$ cat config.mk
export PLATFORM = asap7
export DESIGN_NAME = code
export DESIGN_NICKNAME = d
export VERILOG_FILES = /design/src/rtl/code_pkg.sv /design/src/rtl/code_prescaler.sv /design/src/rtl/code.sv
export SDC_FILE = /design/constraint.sdc
export NUM_CORES = 1
export LEC_CHECK = 0
export BUFFER_PORTS_ARGS = -buffer_cell BUFx4_ASAP7_75t_R
export CELL_PAD_IN_SITES_DETAIL_PLACEMENT = 0
export CELL_PAD_IN_SITES_GLOBAL_PLACEMENT = 2
export CORE_MARGIN = 2.5
export CORE_UTILIZATION = 40
export CORNER = WC
export CTS_CLUSTER_DIAMETER = 50
export CTS_CLUSTER_SIZE = 12
export DETAILED_ROUTE_END_ITERATION = 10
export HOLD_SLACK_MARGIN = 5.0
export PLACE_DENSITY_LB_ADDON = 0.1
export SYNTH_ARGS = -nofsm -noshare
export SYNTH_HDL_FRONTEND = slang
export SYNTH_HIERARCHICAL = 1
export SYNTH_MINIMUM_KEEP_SIZE = 0
export SYNTH_SLANG_ARGS = --single-unit
export TNS_END_PERCENT = 50
$ cat constraint.sdc
# times in ps, capacitances in fF
create_clock -name Clk -period 1170 [get_ports Clk]
set_input_delay 234 -clock Clk [delete_from_list [all_inputs] [get_ports Clk]]
set_output_delay 234 -clock Clk [all_outputs]
set_load 1 [all_outputs]
$ cat src/rtl/code_pkg.sv
// Shared constants and types for the dual-mode event counter.
// Imported by the prescaler and the top level.
package code_pkg;

  localparam int WIDTH_DEF = 64;
  localparam int DIV_DEF   = 4;

  typedef logic [WIDTH_DEF-1:0] cnt_t;

  // Prescaler width; at least one bit.
  function automatic int pre_width(input int div);
    return (div <= 2) ? 1 : $clog2(div);
  endfunction

endpackage

$ cat src/rtl/code_prescaler.sv
// Modulo-DIV counter; tick marks the enabled cycle that closes a group.
// The partial count survives idle and mode-switch cycles.
module code_prescaler
  import code_pkg::*;
#(
  parameter int DIV = DIV_DEF
) (
  input  logic Clk,
  input  logic Reset,
  input  logic tick_en,
  output logic tick
);

  localparam int PW = pre_width(DIV);
  localparam logic [PW-1:0] LAST = PW'(DIV - 1);

  logic [PW-1:0] pre = '0;

  assign tick = tick_en && (pre == LAST);

  always_ff @(posedge Clk) begin
    if (Reset) begin
      pre <= '0;
    end else if (tick_en) begin
      pre <= tick ? '0 : pre + 1'b1;
    end
  end

endmodule

$ cat src/rtl/code.sv
// Dual-mode event counter: fast counter per enabled cycle,
// slow counter per DIV enabled cycles, selected by Slt.
module code
  import code_pkg::*;
#(
  parameter int WIDTH = WIDTH_DEF,
  parameter int DIV   = DIV_DEF
) (
  input  logic             Clk,
  input  logic             Reset,
  input  logic             Slt,
  input  logic             En,
  output logic [WIDTH-1:0] Output0,
  output logic [WIDTH-1:0] Output1
);

  logic [WIDTH-1:0] cnt0 = '0;
  logic [WIDTH-1:0] cnt1 = '0;
  logic             tick;

  code_prescaler #(
    .DIV(DIV)
  ) u_pre (
    .Clk    (Clk),
    .Reset  (Reset),
    .tick_en(En & Slt),
    .tick   (tick)
  );

  // Reset beats enable, enable beats mode.
  always_ff @(posedge Clk) begin
    priority case (1'b1)
      Reset: begin
        cnt0 <= '0;
        cnt1 <= '0;
      end
      !En: begin
      end
      !Slt: cnt0 <= cnt0 + 1'b1;
      default: begin
        if (tick) cnt1 <= cnt1 + 1'b1;
      end
    endcase
  end

  assign Output0 = cnt0;
  assign Output1 = cnt1;

endmodule

==> results.sh <==
export IMPL_synth_compound_area_share_pct=9.53
export IMPL_wl_per_cell_um=2.76
export IMPL_path_clk_slew_ps=20
export IMPL_clock_path_buffers=2
export IMPL_grt_pass1_vias=7838
export IMPL_cts_buffers=17
export IMPL_worstPathCellList="BUFx4, AND2x2, AND3x1, NAND3x1, OR3x1, OR3x1, OA31x2, OA21x2"
export IMPL_synth_xor_area_share_pct=7.77
export IMPL_rsz0062_at_grt="false"
export IMPL_cts_hold_fix_buffers=0
export IMPL_synth_simple_area_share_pct=40.6
export IMPL_reg2reg_depth=7
export IMPL_start_util_pct=41.1
export IMPL_cp_arrival_ps=815
export IMPL_seqPwrFrac_pct=47.3
export IMPL_timing_final_ws_setup_ps=449
export IMPL_whs_ps=102
export IMPL_die_h_um=21.9
export IMPL_cp_num_cells=8
export IMPL_fin_crit_ps=721
export IMPL_powerDensity_nw_per_um2=1670
export IMPL_antenna_cells=0
export IMPL_fin_skew_ps=9.23
export IMPL_p_total_mw=0.221
export IMPL_worst_path_most_repeated_cell="OR3x1"
export IMPL_via_count=9091
export IMPL_async_flop_share_pct=0
export IMPL_critical_path_buf_inv_count=1
export IMPL_netSwitchingFraction_pct=20.1
export IMPL_synth_comb_area_leader="simple AND/OR/NAND/NOR gates"
export IMPL_final_antenna_net_count=0
export IMPL_dp_final_hpwl_um=2470
export IMPL_power_frac_comb_pct=2.5
export IMPL_grt_max_degree=56
export IMPL_ys_warnings_count=33
export IMPL_fill_cells=1523
export IMPL_final_common_cell="BUFx4"
export IMPL_fmax_ghz=1.39
export IMPL_fin_crit_sh_pct=61.6
export IMPL_worst_pin_slew_ps=247
export IMPL_fin_area_um2=132
export IMPL_ys_seq_area_share_pct=33.2
export IMPL_setup_viol=0
export IMPL_end_kind="register"
export IMPL_drc_errors=0
export IMPL_io_pins=132
export IMPL_syn2layout_area_growth_pct=15.9
export IMPL_switchingPower_mw=0.0444
export IMPL_hold_viol_final=0
export IMPL_pwr_share_clk_pct=50.2
export IMPL_utilization_pct=47.6
export IMPL_slowest_stage="OR3x1"
export IMPL_dieArea_um2=479
export IMPL_final_cell_mix="BUFx4, INVx1, DFFHQNx1, OR3x1, OR4x1"
export IMPL_power_leakage_nw=1980
export IMPL_criticalPathCategory="input port to register"
export IMPL_gr_total_overflow=0
export IMPL_avgSynthCellArea_um2=0.121
export IMPL_critPathTopFamily="simple AND/OR/NAND/NOR gates"
export IMPL_dp_cells=1141
export IMPL_place_congestion=0.558
export IMPL_outcome="finished, final reports clean"
export IMPL_portBuffers=131
export IMPL_yosysUniqueCellTypes=33
export IMPL_rows=61
export IMPL_grt_pass1_wl_um=4760
export IMPL_layout_drive_gt1_share_pct=32.9
export IMPL_cap_violations=0
export IMPL_place_area_um2=127
export IMPL_cp_max_fo=18
export IMPL_holdPathStages=2
export IMPL_post_drt_via_cell_ratio=7.77
export IMPL_slowest_delay_ps=154
export IMPL_cts_setup_buffers=0
export IMPL_cts_tree="done"
export IMPL_cts_root_buffer="BUFx4"
export IMPL_syn_inst=939
export IMPL_slew_viol_final=0
export IMPL_grtUsageTotal_pct=7.84
export IMPL_nets=1042
export IMPL_worstHoldPathType="register to register"
export IMPL_synth_seq_cells=130
export IMPL_cp_required_ps=1264
export IMPL_cts_resized=0
export IMPL_postRouteWirelength_um=3230
export IMPL_synth_area_um2=114
export IMPL_drtIter0Drc=210
export IMPL_slew_headroom_pct=22.9
export IMPL_internal_power_mw=0.175
export IMPL_clk_latency_ps=125
export IMPL_post_place_ws_ps=330
export IMPL_tns_ps=0
export IMPL_finalNonFillerCells=1170
export IMPL_synth_ff_type="DFFHQNx1"
export IMPL_synth_fa_ha_area_share_pct=0
export IMPL_htreeDepth=4
export IMPL_core_area_um2=277
export IMPL_die_w_um=21.9
export IMPL_detail_route_first_pass_iterations=4
export IMPL_cp_start_kind="input port"
export IMPL_vdd_ir_drop_max_uv=747
export IMPL_clock_sink_count=130
export IMPL_synth_fp_nets=943
-- cell type report --
cell class	instances	area [um^2]	area share, %
sequential	130	37.9	28.7
tap	122	3.56	2.69
clock buffer	28	5.15	3.89
multi-input combinational	623	66.1	50.0
timing repair buffer	132	13.5	10.2
inverter	134	5.92	4.48
clock inverter	1	0.0729	0.0552
-- layer usage --
layer	GRT usage (%)	share of wire (%)	routed length, um	vias to the layer above
M6	0	0	0	0
M7	0	0	0	-
M1	-	-	-	3487
M3	13.7	43	1400	518
M2	19.4	42	1370	4996
M5	1.74	2.9	95	0
M4	3.70	11	364	90
-- registers in the layout, summed over array words and instances, names as in the netlist --
name,cells
Output0,64
Output1,64
u_pre/pre,2
-- tightest hold or removal path, cell delays in order (launching register included) --
cell and delay, ps:
DFFHQNx1 83, OAI21x1 16, AND3x1 23
-- power groups by stage --
stage / Combinational (mW) / Clock, mW / Sequential [mW]
2_1_floorplan: 0.00433 / 0 / 0.108
3_3_place_gp: 0.00554 / 0 / 0.108
3_5_place_dp: 0.00554 / 0 / 0.108
4_1_cts: 0.00556 / 0.112 / 0.105
5_1_grt: 0.00573 / 0.116 / 0.105
6_report: 0.00548 / 0.111 / 0.105
-- Yosys cell counts, types with 2 or more instances --
| master | count | area [um^2] |
|---|---|---|
| BUFx2 | 44 | 3.21 |
| OR5x1 | 40 | 4.67 |
| BUFx3 | 3 | 0.262 |
| OAI21x1 | 55 | 6.42 |
| OR5x2 | 3 | 0.394 |
| XNOR2x1 | 3 | 0.525 |
| INVx1 | 132 | 5.77 |
| OA21x2 | 3 | 0.306 |
| AOI211x1 | 2 | 0.350 |
| AND5x1 | 2 | 0.233 |
| AND4x1 | 3 | 0.306 |
| NOR3x1 | 12 | 1.92 |
| NAND2x1 | 13 | 1.14 |
| INVx2 | 2 | 0.117 |
| OR2x2 | 48 | 4.20 |
| BUFx6f | 5 | 0.729 |
| OR3x1 | 119 | 10.4 |
| OR4x1 | 109 | 11.1 |
| OA31x2 | 3 | 0.656 |
| XNOR2x2 | 51 | 8.18 |
| OR4x2 | 9 | 1.05 |
| NOR2x1 | 19 | 1.66 |
| OA211x2 | 4 | 0.467 |
| DFFHQNx1 | 130 | 37.9 |
| AO21x1 | 4 | 0.350 |
| AND2x2 | 55 | 4.81 |
| AO31x2 | 2 | 0.467 |
| AND3x1 | 44 | 3.85 |
| AOI21x1 | 16 | 1.87 |
-- logic make-up (layout without fill, tap and decap cells) --
family,after synthesis,after routing
AO/OA/AOI/OAI,89,89
XOR/XNOR,55,55
buffers and inverters,186,295
flip-flops,130,130
AND/OR/NAND/NOR,479,479
-- final timing paths --
path              slack (ps)          from     endpoint
hold reg to reg          102   Output1[63]  Output1[63]
hold / removal           102   Output1[63]  Output1[63]
setup reg to reg         555  u_pre/pre[0]  Output1[58]
setup / recovery         449           Slt  Output1[46]
Note: power is estimated with default switching activity, not from simulation.
